<file path="src/rtl/div_iter.sv">
// rtl/div_iter.sv - RV32 iterative divider (DIV/DIVU/REM/REMU), restoring shift-subtract
// One quotient bit per cycle; divide-by-zero and signed overflow bypass the iteration.
module div_iter (
    input  logic        clk,
    input  logic        rst,
    input  logic        start,
    input  logic [1:0]  op,
    input  logic [31:0] rs1_val,
    input  logic [31:0] rs2_val,
    input  logic [4:0]  rd,
    input  logic        flush,
    output logic        busy,
    output logic        done,
    output logic        wr_ena,
    output logic [4:0]  wr_reg,
    output logic [31:0] wr_data
);

    typedef enum logic [1:0] {
        S_IDLE = 2'd0,
        S_CALC = 2'd1,
        S_DONE = 2'd2
    } state_t;

    state_t      state_q, state_d;

    logic [5:0]  cnt_q;
    logic [31:0] quo_q;
    logic [31:0] rem_q;
    logic [31:0] dvs_q;
    logic        q_neg_q;
    logic        r_neg_q;
    logic        rem_op_q;
    logic [4:0]  rd_q;
    logic        wr_ena_q;
    logic [4:0]  wr_reg_q;
    logic [31:0] wr_data_q;

    // Operand decode at launch
    logic        in_signed;
    logic        in_rem;
    logic        div_zero;
    logic        sgn_ovf;
    logic        special;
    logic [31:0] abs1;
    logic [31:0] abs2;
    logic [31:0] special_res;

    always_comb begin
        in_signed   = ~op[0];
        in_rem      = op[1];
        div_zero    = (rs2_val == 32'd0);
        sgn_ovf     = in_signed && (rs1_val == 32'h8000_0000) && (rs2_val == 32'hFFFF_FFFF);
        special     = div_zero || sgn_ovf;
        abs1        = (in_signed && rs1_val[31]) ? (~rs1_val + 32'd1) : rs1_val;
        abs2        = (in_signed && rs2_val[31]) ? (~rs2_val + 32'd1) : rs2_val;
        special_res = 32'd0;
        if (div_zero) begin
            special_res = in_rem ? rs1_val : 32'hFFFF_FFFF;
        end else begin
            special_res = in_rem ? 32'd0 : 32'h8000_0000;
        end
    end

    // One restoring step; the partial remainder stays below the divisor,
    // so the shifted value needs 33 bits but the difference fits in 32.
    logic [32:0] shifted;
    logic        ge;
    logic [31:0] rem_next;
    logic [31:0] quo_next;
    logic [31:0] final_q;
    logic [31:0] final_r;
    logic [31:0] calc_res;

    always_comb begin
        shifted  = {rem_q, quo_q[31]};
        ge       = (shifted >= {1'b0, dvs_q});
        rem_next = ge ? (shifted[31:0] - dvs_q) : shifted[31:0];
        quo_next = {quo_q[30:0], ge};
        final_q  = q_neg_q ? (~quo_next + 32'd1) : quo_next;
        final_r  = r_neg_q ? (~rem_next + 32'd1) : rem_next;
        calc_res = rem_op_q ? final_r : final_q;
    end

    // State register
    always_ff @(posedge clk) begin
        if (rst) begin
            state_q <= S_IDLE;
        end else begin
            state_q <= state_d;
        end
    end

    // Next-state logic
    always_comb begin
        state_d = state_q;
        case (state_q)
            S_IDLE: begin
                if (start) begin
                    state_d = special ? S_DONE : S_CALC;
                end
            end
            S_CALC: begin
                if (flush) begin
                    state_d = S_IDLE;
                end else if (cnt_q == 6'd31) begin
                    state_d = S_DONE;
                end
            end
            S_DONE:  state_d = S_IDLE;
            default: state_d = S_IDLE;
        endcase
    end

    // Datapath and registered write port
    always_ff @(posedge clk) begin
        if (rst) begin
            cnt_q     <= 6'd0;
            quo_q     <= 32'd0;
            rem_q     <= 32'd0;
            dvs_q     <= 32'd0;
            q_neg_q   <= 1'b0;
            r_neg_q   <= 1'b0;
            rem_op_q  <= 1'b0;
            rd_q      <= 5'd0;
            wr_ena_q  <= 1'b0;
            wr_reg_q  <= 5'd0;
            wr_data_q <= 32'd0;
        end else begin
            wr_ena_q <= 1'b0;
            case (state_q)
                S_IDLE: begin
                    if (start) begin
                        cnt_q    <= 6'd0;
                        quo_q    <= abs1;
                        rem_q    <= 32'd0;
                        dvs_q    <= abs2;
                        q_neg_q  <= in_signed && (rs1_val[31] ^ rs2_val[31]);
                        r_neg_q  <= in_signed && rs1_val[31];
                        rem_op_q <= in_rem;
                        rd_q     <= rd;
                        if (special) begin
                            wr_data_q <= special_res;
                            wr_reg_q  <= rd;
                            wr_ena_q  <= (rd != 5'd0);
                        end
                    end
                end
                S_CALC: begin
                    if (!flush) begin
                        quo_q <= quo_next;
                        rem_q <= rem_next;
                        cnt_q <= cnt_q + 6'd1;
                        if (cnt_q == 6'd31) begin
                            wr_data_q <= calc_res;
                            wr_reg_q  <= rd_q;
                            wr_ena_q  <= (rd_q != 5'd0);
                        end
                    end
                end
                default: ;
            endcase
        end
    end

    // Outputs; a flush in DONE suppresses the write in that same cycle
    always_comb begin
        busy    = (state_q != S_IDLE);
        done    = (state_q == S_DONE);
        wr_ena  = wr_ena_q && !flush;
        wr_reg  = wr_reg_q;
        wr_data = wr_data_q;
    end

endmodule
</file>
<file path="config.mk">
export PLATFORM = ihp-sg13g2
export DESIGN_NAME = div_iter
export DESIGN_NICKNAME = d
export VERILOG_FILES = /design/src/rtl/div_iter.sv
export SDC_FILE = /design/constraint.sdc
export NUM_CORES = 1
export LEC_CHECK = 0
export BUFFER_PORTS_ARGS = -buffer_cell sg13g2_buf_2
export CORE_ASPECT_RATIO = 1.25
export CORE_MARGIN = 24
export CORE_UTILIZATION = 63
export DETAILED_ROUTE_END_ITERATION = 7
export GPL_TIMING_DRIVEN = 0
export PLACE_DENSITY = 0.84
export SLEW_MARGIN = 20
export SYNTH_ARGS = -nofsm -noshare
export SYNTH_HDL_FRONTEND = slang
export SYNTH_SLANG_ARGS = --single-unit
</file>
<file path="constraint.sdc">
create_clock -name clk -period 4.3 [get_ports clk]
set_input_delay 1.075 -clock clk [delete_from_list [all_inputs] [get_ports clk]]
set_output_delay 1.075 -clock clk [all_outputs]
set_load 0.05 [all_outputs]
</file>
==> results_dict.tcl, run 1 <==
set metrics [dict create \
    status "finished with violations" \
    violations "max-fanout violations" \
    hold_class "reg2reg" \
    dr.first_iter.drc_count 1862 \
    vdd_drop_max_mv 7.88 \
    grt_start_max_net_pins 17 \
    drv_fanout 1 \
    start_kind "primary input" \
    synth_ff_type "dfrbpq_1" \
    yosys_warnings 1 \
    wl_um 73700 \
    dp_hpwl_um 59700 \
    netlist-cell-type-count 40 \
    yosysTopAreaCell "dfrbpq_1" \
    drc 0 \
    holdBufCountCts 0 \
    grt_pass1_vias 14800 \
    cp.required_ns 4.54 \
    period_share_pct 98.4 \
    ff2ff_path_depth 27 \
    p_per_area_mw_per_mm2 150 \
    grt-ovfl-total 0 \
    final_area_mm2 0.0300 \
    syn2layout_area_growth_pct 16.9 \
    tapCellCount 0 \
    fin_worst_skew_ns 0.00667 \
    avgSynthCellArea_um2 12.8 \
    post-route-min-period_ns 4.23 \
    cts_max_path_buffers 3 \
    track_usage_pct 15.5 \
    synth_top_area_share_pct 28.7 \
    cp-end-kind "register" \
    multi_input_area_mm2 0.0151 \
    timing.fmax_mhz 236 \
    muxShareOfSynthArea_pct 0.849 \
    ys_seq_elements 150 \
    numClockSinks 150 \
    r2r_end "wr_data[31]" \
    crit_start "rs1_val[0]" \
    fin_nets 2486 \
    clkTransAtPathRegs_ns 0.03 \
    synth.most_common_cell "nor2_1" \
    drive_gt1_share_pct 12.6 \
    crit_fanout 8 \
    antenna_found_initial 0 \
    core_mm2 0.0401 \
    crit_arrival_ns 4.47 \
    synth_xor_area_share_pct 9.23 \
    fp.dieArea_mm2 0.0625 \
    ctsHtreeMaxLevel 5 \
    antenna_cells 0 \
    cts-buffers-inserted 49 \
    r2r_slack_ns 0.26 \
    crit_path_end "wr_data[13]" \
    p_leak_uw 0.816 \
    tightest_slew_ns 0.379 \
    fillers 1900 \
    drtAntennaViolNets 0 \
    avgRoutedWirePerCell_um 30.5 \
    rsz0062_at_grt "false" \
    setup_tns_ns 0 \
    vias 16300 \
    postSynthCellCount 2003 \
    dpl-instance-area_mm2 0.0283 \
    seq_area_mm2 0.00735 \
    die_h_um 274 \
    cts-root-buf "buf_8" \
    synthTopCellsByCount "320 x nor2_1, 168 x buf_1, 150 x dfrbpq_1" \
    rows 59 \
    port_buffers 87 \
    drt_pass1_iterations 5 \
    criticalPathCategory "in2reg" \
    fp.dieW_um 228 \
    cts_tree "built" \
    yosys.area_share.simple_pct 32.5 \
    gp_congestion 0.527 \
    grt_first_pass_wirelength_um 108000 \
    setup_viol 0 \
    ios 115 \
    netlist_area_mm2 0.0256 \
    drv_cap 0 \
    insertion_delay_ns 0.37 \
    r2r_start "dvs_q[1]" \
    initial_utilization_pct 63.9 \
    max_slew_margin_pct 84.9 \
    slew_viol_final 0 \
    synth_comb_area_leader "simple AND/OR/NAND/NOR gates" \
    finalHoldViolations 0 \
    synth.area.top_cells "dfrbpq_1 29%, nor2_1 9.1%, xnor2_1 6.0%" \
    utilization_pct 74.7 \
    synth_compound_area_share_pct 16.4 \
    vias_per_cell 6.73 \
    yosysSeqAreaShare_pct 28.7 \
]
[metrics by stage]
step                setup slack [ns]  total power (uW)  hold WS (ns)  std cells
floorplan                      0.504              2590         0.278       2152
global placement              -0.125              2780         0.290       2239
detailed placement            -0.606              2840         0.304       2353
CTS                           0.0155              4480         0.316       2412
global route                  0.0184              4640         0.330       2419
finish                        0.0669              4510         0.313       2419
[area by class of cell]
class | instances | area share [%]
Tie cell | 150 | 3.63
Buffer | 276 | 9.27
Timing Repair Buffer | 208 | 5.63
Clock buffer | 49 | 5.02
Sequential cell | 150 | 24.5
Inverter | 69 | 1.26
Multi-Input combinational cell | 1507 | 50.5
Clock inverter | 10 | 0.182
[cells in the final DEF (no fill, tap or decap), drive strengths merged, types with 57 or more instances in the layout]
| master | Yosys | layout |
|---|---|---|
| o21ai | 133 | 133 |
| a21oi | 139 | 139 |
| buf | 276 | 533 |
| nand2 | 134 | 134 |
| xor2 | 57 | 57 |
| xnor2 | 106 | 106 |
| nand2b | 84 | 84 |
| tiehi | 1 | 150 |
| nor3 | 108 | 108 |
| a221oi | 63 | 63 |
| dfrbpq | 150 | 150 |
| inv | 69 | 79 |
| nor2 | 323 | 323 |
[routing by layer]
| layer | global-route usage (%) | vias to the layer above | wire [um] |
|---|---|---|---|
| Metal1 | - | 7565 | - |
| Metal2 | 39.7 | 7275 | 33800 |
| Metal3 | 19.6 | 1394 | 26600 |
| Metal4 | 5.34 | 49 | 12800 |
| Metal5 | 0.129 | - | 420 |
[power breakdown]
part	switching, uW	internal, uW
sequential	25.0	1990
combinational	538	309
clock	536	1110
[worst max-delay path: stages]
cell      delay, ns
buf_4          0.09
nor4_2         0.20
and4_1         0.19
buf_2          0.09
and4_1         0.15
buf_2          0.09
nand3_1        0.08
buf_2          0.10
nor4_2         0.13
nand2_2        0.10
or3_1          0.14
buf_2          0.10
or4_1          0.20
buf_1          0.11
or3_1          0.14
buf_4          0.08
nor3_2         0.09
nor2b_2        0.21
a21oi_2        0.11
a21o_1         0.16
buf_8          0.09
buf_2          0.15
buf_8          0.11
buf_2          0.11
a221oi_1       0.27
nor3_1         0.10
[logic make-up (layout without fill, tap and decap cells)]
| group | Yosys count | after routing |
|---|---|---|
| AO/OA/AOI/OAI | 404 | 404 |
| buffers and inverters | 345 | 612 |
| multiplexers | 12 | 12 |
| flip-flops | 150 | 150 |
| XOR/XNOR | 163 | 163 |
| AND/OR/NAND/NOR | 928 | 928 |
| other | 1 | 150 |
[worst min-delay path by stage]
stage | start | to | slack (ns) | depth (start not counted)
after floorplan | rd_q[4] | rd_q[4] | 0.28 | 2
after global placement | rd_q[4] | rd_q[4] | 0.29 | 2
after detailed placement | wr_data[17] | wr_data[17] | 0.30 | 2
after CTS | wr_data[5] | wr_data[5] | 0.32 | 2
after global routing | wr_reg[0] | wr_reg[0] | 0.33 | 2
final | wr_data[4] | wr_data[4] | 0.31 | 2
[timing repair]
action                                  4_1_cts  5_1_grt
setup buffers                                 0        7
gates resized for setup                       4        6
hold endpoints to repair                      0        0
endpoints found under the setup margin       26       28
pin swaps                                     0        2
No activity file was read; power rests on OpenSTA's default activity.
==> inputs of run 2 (changes only) <==
- CORE_UTILIZATION: 63 -> 68
- PLACE_DENSITY: 0.84 -> 0.89
- clock period: 4.3 -> 5.3 ns (I/O delays scaled with it)
==> run 2 against run 1 <==
  * The flow still finishes with violations (max-fanout violations)
  * Global-route usage increased by 1.0 points
  * Hold slack got worse by 0.0039 ns
  * Via count is 1.1% higher
  * Critical path type unchanged
  * Largest power group unchanged
==> results_dict.tcl, run 2 (synthesis results as in run 1) <==
set metrics [dict create \
    status "finished with violations" \
    violations "max-fanout violations" \
    clkTransAtPathRegs_ns 0.03 \
    vias 16500 \
    fp.dieW_um 222 \
    finalHoldViolations 0 \
    drive_gt1_share_pct 12.3 \
    p_leak_uw 0.624 \
    worst_slack_ns 0.293 \
    track_usage_pct 16.5 \
    grt_pass1_vias 15200 \
    wl_um 73500 \
    fillers 1554 \
    seq_area_mm2 0.00735 \
    p_per_area_mw_per_mm2 123 \
    cts_setup_buffers 0 \
    crit_fanout 8 \
    hold_class "reg2reg" \
    start_kind "primary input" \
    initial_utilization_pct 69.9 \
    port_buffers 87 \
    final_cell_mix "320 x nor2_1, 282 x buf_1, 150 x dfrbpq_1, 150 x tiehi" \
    syn2layout_area_growth_pct 16.6 \
    drv_cap 0 \
    final_common_cell "nor2_1" \
    setup_tns_ns 0 \
    crit_arrival_ns 5.24 \
    antenna_found_initial 0 \
    fin_nets 2479 \
    fin_worst_skew_ns 0.00958 \
    cts_max_path_buffers 3 \
    preCtsSetupSlack_ns 0.105 \
    drv_fanout 1 \
    max_slew_margin_pct 86.4 \
    grt-ovfl-total 0 \
    post-route-min-period_ns 5.01 \
    cts-buffers-inserted 49 \
    cp-end-kind "register" \
    fp.dieArea_mm2 0.0588 \
    rows 56 \
    setup_viol 0 \
    rsz0062_at_grt "false" \
    holdWs_ns 0.309 \
    tapCellCount 0 \
    ctsHtreeMaxLevel 5 \
    gp_congestion 0.574 \
    grt_first_pass_wirelength_um 110000 \
    timing.fmax_mhz 200 \
    dr_wl_metal3_um 26500 \
    vdd_drop_max_mv 4.01 \
    ios 115 \
    core_mm2 0.0367 \
    slew_viol_final 0 \
    criticalPathCategory "in2reg" \
    dp_hpwl_um 58500 \
    metal4RoutedLength_um 14500 \
    tightest_slew_ns 0.342 \
    die_h_um 265 \
    wl_metal2_um 32200 \
    cts-root-buf "buf_8" \
    vias_per_cell 6.83 \
    multi_input_area_mm2 0.0151 \
    cts_tree "built" \
    dr.first_iter.drc_count 1796 \
    avgRoutedWirePerCell_um 30.5 \
    drc 0 \
    antenna_cells 0 \
    drt_pass1_iterations 5 \
    drtAntennaViolNets 0 \
    period_share_pct 94.5 \
    holdBufCountCts 0 \
    grt_start_max_net_pins 17 \
    insertion_delay_ns 0.38 \
    numClockSinks 150 \
    cp.required_ns 5.53 \
    ctsResizeCount 0 \
]
## run 2: power by group
part	total (uW)	internal (uW)	switching [uW]
sequential	1640	1610	22.1
combinational	688	250	437
clock	1340	901	439
total	3660	2760	899
## run 2: cell type report
type / count / share of cell area (%)
multi-input combinational: 1507 / 50.6
sequential: 150 / 24.6
buffer: 276 / 9.30
timing repair buffer: 201 / 5.41
clock buffer: 49 / 5.03
tie: 150 / 3.64
inverter: 69 / 1.27
clock inverter: 10 / 0.182
## run 2: worst paths after layout
check | startpoint | endpoint | slack [ns] | depth (start not counted)
worst max register to register | dvs_q[1] | wr_data[21] | 1.38 | 26
worst min-delay path | rd_q[4] | rd_q[4] | 0.31 | 2
worst max-delay path | rs1_val[0] | wr_data[27] | 0.29 | 27
worst min register to register | rd_q[4] | rd_q[4] | 0.31 | 2
## run 2: worst max-delay path, stage by stage
cell and delay (ns):
buf_4 0.08, nor4_2 0.20, and4_1 0.20, buf_2 0.09
and4_1 0.16, buf_2 0.09, nand3_1 0.08, buf_2 0.11
nor4_2 0.17, nand2_2 0.10, or3_1 0.18, buf_2 0.10
or4_1 0.18, buf_1 0.11, or3_1 0.14, buf_4 0.08
nor3_1 0.17, nor2b_1 0.32, a21oi_2 0.18, a21oi_2 0.12
buf_8 0.11, buf_16 0.08, buf_1 0.21, buf_8 0.15
buf_1 0.25, o21ai_1 0.12, a21oi_1 0.12
## run 2: layer usage
metal | GRT usage [%] | up-vias | part of all wire (%)
Metal3 | 21.0 | 1510 | 36
Metal5 | 0 | - | 0.46
Metal2 | 41.1 | 7345 | 44
Metal1 | - | 7552 | -
Metal4 | 6.80 | 56 | 20
## run 2: through the flow
step           area (um2)  instances  total power [uW]  utilization [%]
2_1_floorplan       26700       2152              2100                -
3_3_place_gp        27500       2239              2260             75.0
3_5_place_dp        28300       2353              2300             77.3
4_1_cts             29900       2412              3640             81.5
5_1_grt             29900       2412              3760             81.5
6_report            29900       2412              3660             81.5
==> inputs of run 3 (changes only) <==
- ABC_AREA: unset -> 1
- CORE_UTILIZATION: 68 -> 66
- GPL_TIMING_DRIVEN: 0 -> unset
==> run 3 against run 2 <==
  * Highest routed layer unchanged
  * Sequential share of layout area up 5.0 points
  * The flow still finishes with violations (max-fanout violations)
  * Cell area down 17%
  * Critical path type unchanged
  * Largest cell class unchanged
  * Fmax down 0.84%
==> results_dict.tcl, run 3 <==
set metrics [dict create \
    cts_max_path_buffers 3 \
    period_share_pct 95.3 \
    tightest_slew_ns 0.434 \
    grt_pass1_vias 11500 \
    dp_hpwl_um 36000 \
    numClockSinks 150 \
    finalHoldViolations 0 \
    drv_cap 0 \
    drt_pass1_iterations 7 \
    synth_top_area_share_pct 34.8 \
    yosysSeqAreaShare_pct 34.8 \
    hold_class "reg2reg" \
    synth_ff_type "dfrbpq_1" \
    top_layer_used "Metal5" \
    grt_first_pass_wirelength_um 72300 \
    fin_nets 2131 \
    path_common_cell "inv_1" \
    slew_viol_final 0 \
    syn2layout_area_growth_pct 17.6 \
    final_common_cell "nand2_1" \
    max_slew_margin_pct 82.7 \
    track_usage_pct 11.7 \
    antenna_cells 0 \
    initial_utilization_pct 67.2 \
    crit_fanout 7 \
    p_per_area_mw_per_mm2 149 \
    avgRoutedWirePerCell_um 22.6 \
    fp.dieArea_mm2 0.0516 \
    yosys_warnings 1 \
    wl_metal2_um 23300 \
    metal4RoutedLength_um 3090 \
    drv_fanout 1 \
    fp.dieW_um 208 \
    seq_area_mm2 0.00735 \
    netlist-cell-type-count 32 \
    cp-end-kind "register" \
    vias 12400 \
    rows 52 \
    fin_worst_skew_ns 0.00841 \
    clkTransAtPathRegs_ns 0.03 \
    ys_seq_elements 150 \
    setup_tns_ns 0 \
    p_leak_uw 0.562 \
    synth.most_common_cell "nand2_1" \
    utilization_pct 79.0 \
    timing.fmax_mhz 198 \
    synth.area.top_cells "dfrbpq_1 35%, a21oi_1 9.6%, nand2_1 9.6%" \
    setup_viol 0 \
    ios 115 \
    slowest_delay_ns 0.17 \
    die_h_um 248 \
    drc 0 \
    criticalPathCategory "in2reg" \
    grt-ovfl-total 0 \
    tapCellCount 0 \
    cts-root-buf "buf_8" \
    yosysTopAreaCell "dfrbpq_1" \
    crit_slowest_cell "nand2b_2" \
    cp.required_ns 5.54 \
    dr.first_iter.drc_count 949 \
    status "finished with violations" \
    dr_wl_metal3_um 20200 \
    grt_start_max_net_pins 17 \
    final_cell_mix "278 x nand2_1, 224 x a21oi_1, 197 x inv_1, 181 x o21ai_1, 171 x nor2_1" \
    postSynthCellCount 1702 \
    vdd_drop_max_mv 4.94 \
    wl_um 46600 \
    post-route-min-period_ns 5.05 \
    holdBufCountCts 0 \
    cts-buffers-inserted 49 \
    ctsHtreeMaxLevel 5 \
    insertion_delay_ns 0.37 \
    violations "max-fanout violations" \
    multi_input_area_mm2 0.0116 \
    netlist_area_mm2 0.0211 \
    cts_tree "built" \
    fillers 1409 \
    drtAntennaViolNets 0 \
    drive_gt1_share_pct 12.2 \
    antenna_found_initial 0 \
    start_kind "primary input" \
    avgSynthCellArea_um2 12.4 \
    crit_arrival_ns 5.29 \
    port_buffers 114 \
    gp_congestion 0.516 \
    synthTopCellsByCount "279 x nand2_1, 224 x a21oi_1, 187 x inv_1" \
    vias_per_cell 5.99 \
    core_mm2 0.0314 \
]
-- run 3: cell types whose count changed after synthesis, moves of 48 or more --
cell	change
a21oi_1	+93
a221oi_1	-60
buf_1	-104
inv_1	+120
nand2_1	+147
nor2_1	-147
nor3_1	-80
o21ai_1	+48
-- run 3: repair_timing --
| action | CTS | global route |
|---|---|---|
| gates resized for setup | 0 | 12 |
| setup endpoints to repair | 0 | 37 |
| setup buffers | 0 | 5 |
-- run 3: worst paths after layout --
| kind | slack [ns] | from | endpoint | depth (start not counted) |
|---|---|---|---|---|
| max | 0.25 | rs1_val[2] | wr_data[16] | 39 |
| min | 0.29 | cnt_q[1] | cnt_q[1] | 2 |
| max reg2reg | 0.43 | quo_q[31] | wr_data[26] | 49 |
| min reg2reg | 0.29 | cnt_q[1] | cnt_q[1] | 2 |
-- run 3: final cells by class --
class | instances | area share [%]
Timing Repair Buffer | 249 | 8.45
Sequential cell | 150 | 29.6
Clock inverter | 10 | 0.219
Clock buffer | 49 | 6.06
Inverter | 197 | 4.44
Multi-Input combinational cell | 1259 | 46.9
Tie cell | 150 | 4.38
-- run 3: where the power goes --
part	switching [uW]	total (uW)	internal (uW)
Sequential	51.3	1720	1670
Combinational	442	667	226
Clock	404	1300	900
Total	897	3690	2800
-- run 3: routing by layer --
metal   GRT usage, %  vias to the layer above
Metal1             -                     6277
Metal2          29.3                     5522
Metal3          18.0                      557
Metal4         0.616                        4
Metal5             0                        -
-- run 3: cell families after synthesis --
group,Yosys count,synth area share [%]
XOR/XNOR,100,6.87
AND/OR/NAND/NOR,672,26.0
flip-flops,150,34.8
other,1,0.0344
AO/OA/AOI/OAI,487,22.0
buffers and inverters,292,10.3
-- run 3: critical path, delay by kind of cell --
| kind | cells | cell delay (ns) |
|---|---|---|
| buf+inv | 11 | 0.71 |
| simple gates | 24 | 2.86 |
| compound gates | 4 | 0.39 |
-- run 3: stage by stage --
stage / instance area (um2) / cells / hold slack (ns) / power [uW] / worst slack [ns]
4_1_cts: 24700 / 2059 / 0.298 / 3680 / 0.224
2_1_floorplan: 22200 / 1851 / 0.265 / 2210 / 0.669
5_1_grt: 24800 / 2064 / 0.324 / 3830 / -0.0563
3_3_place_gp: 23200 / 2000 / 0.276 / 2350 / 0.115
3_5_place_dp: 23200 / 2000 / 0.289 / 2370 / -0.140
6_report: 24800 / 2064 / 0.291 / 3690 / 0.250
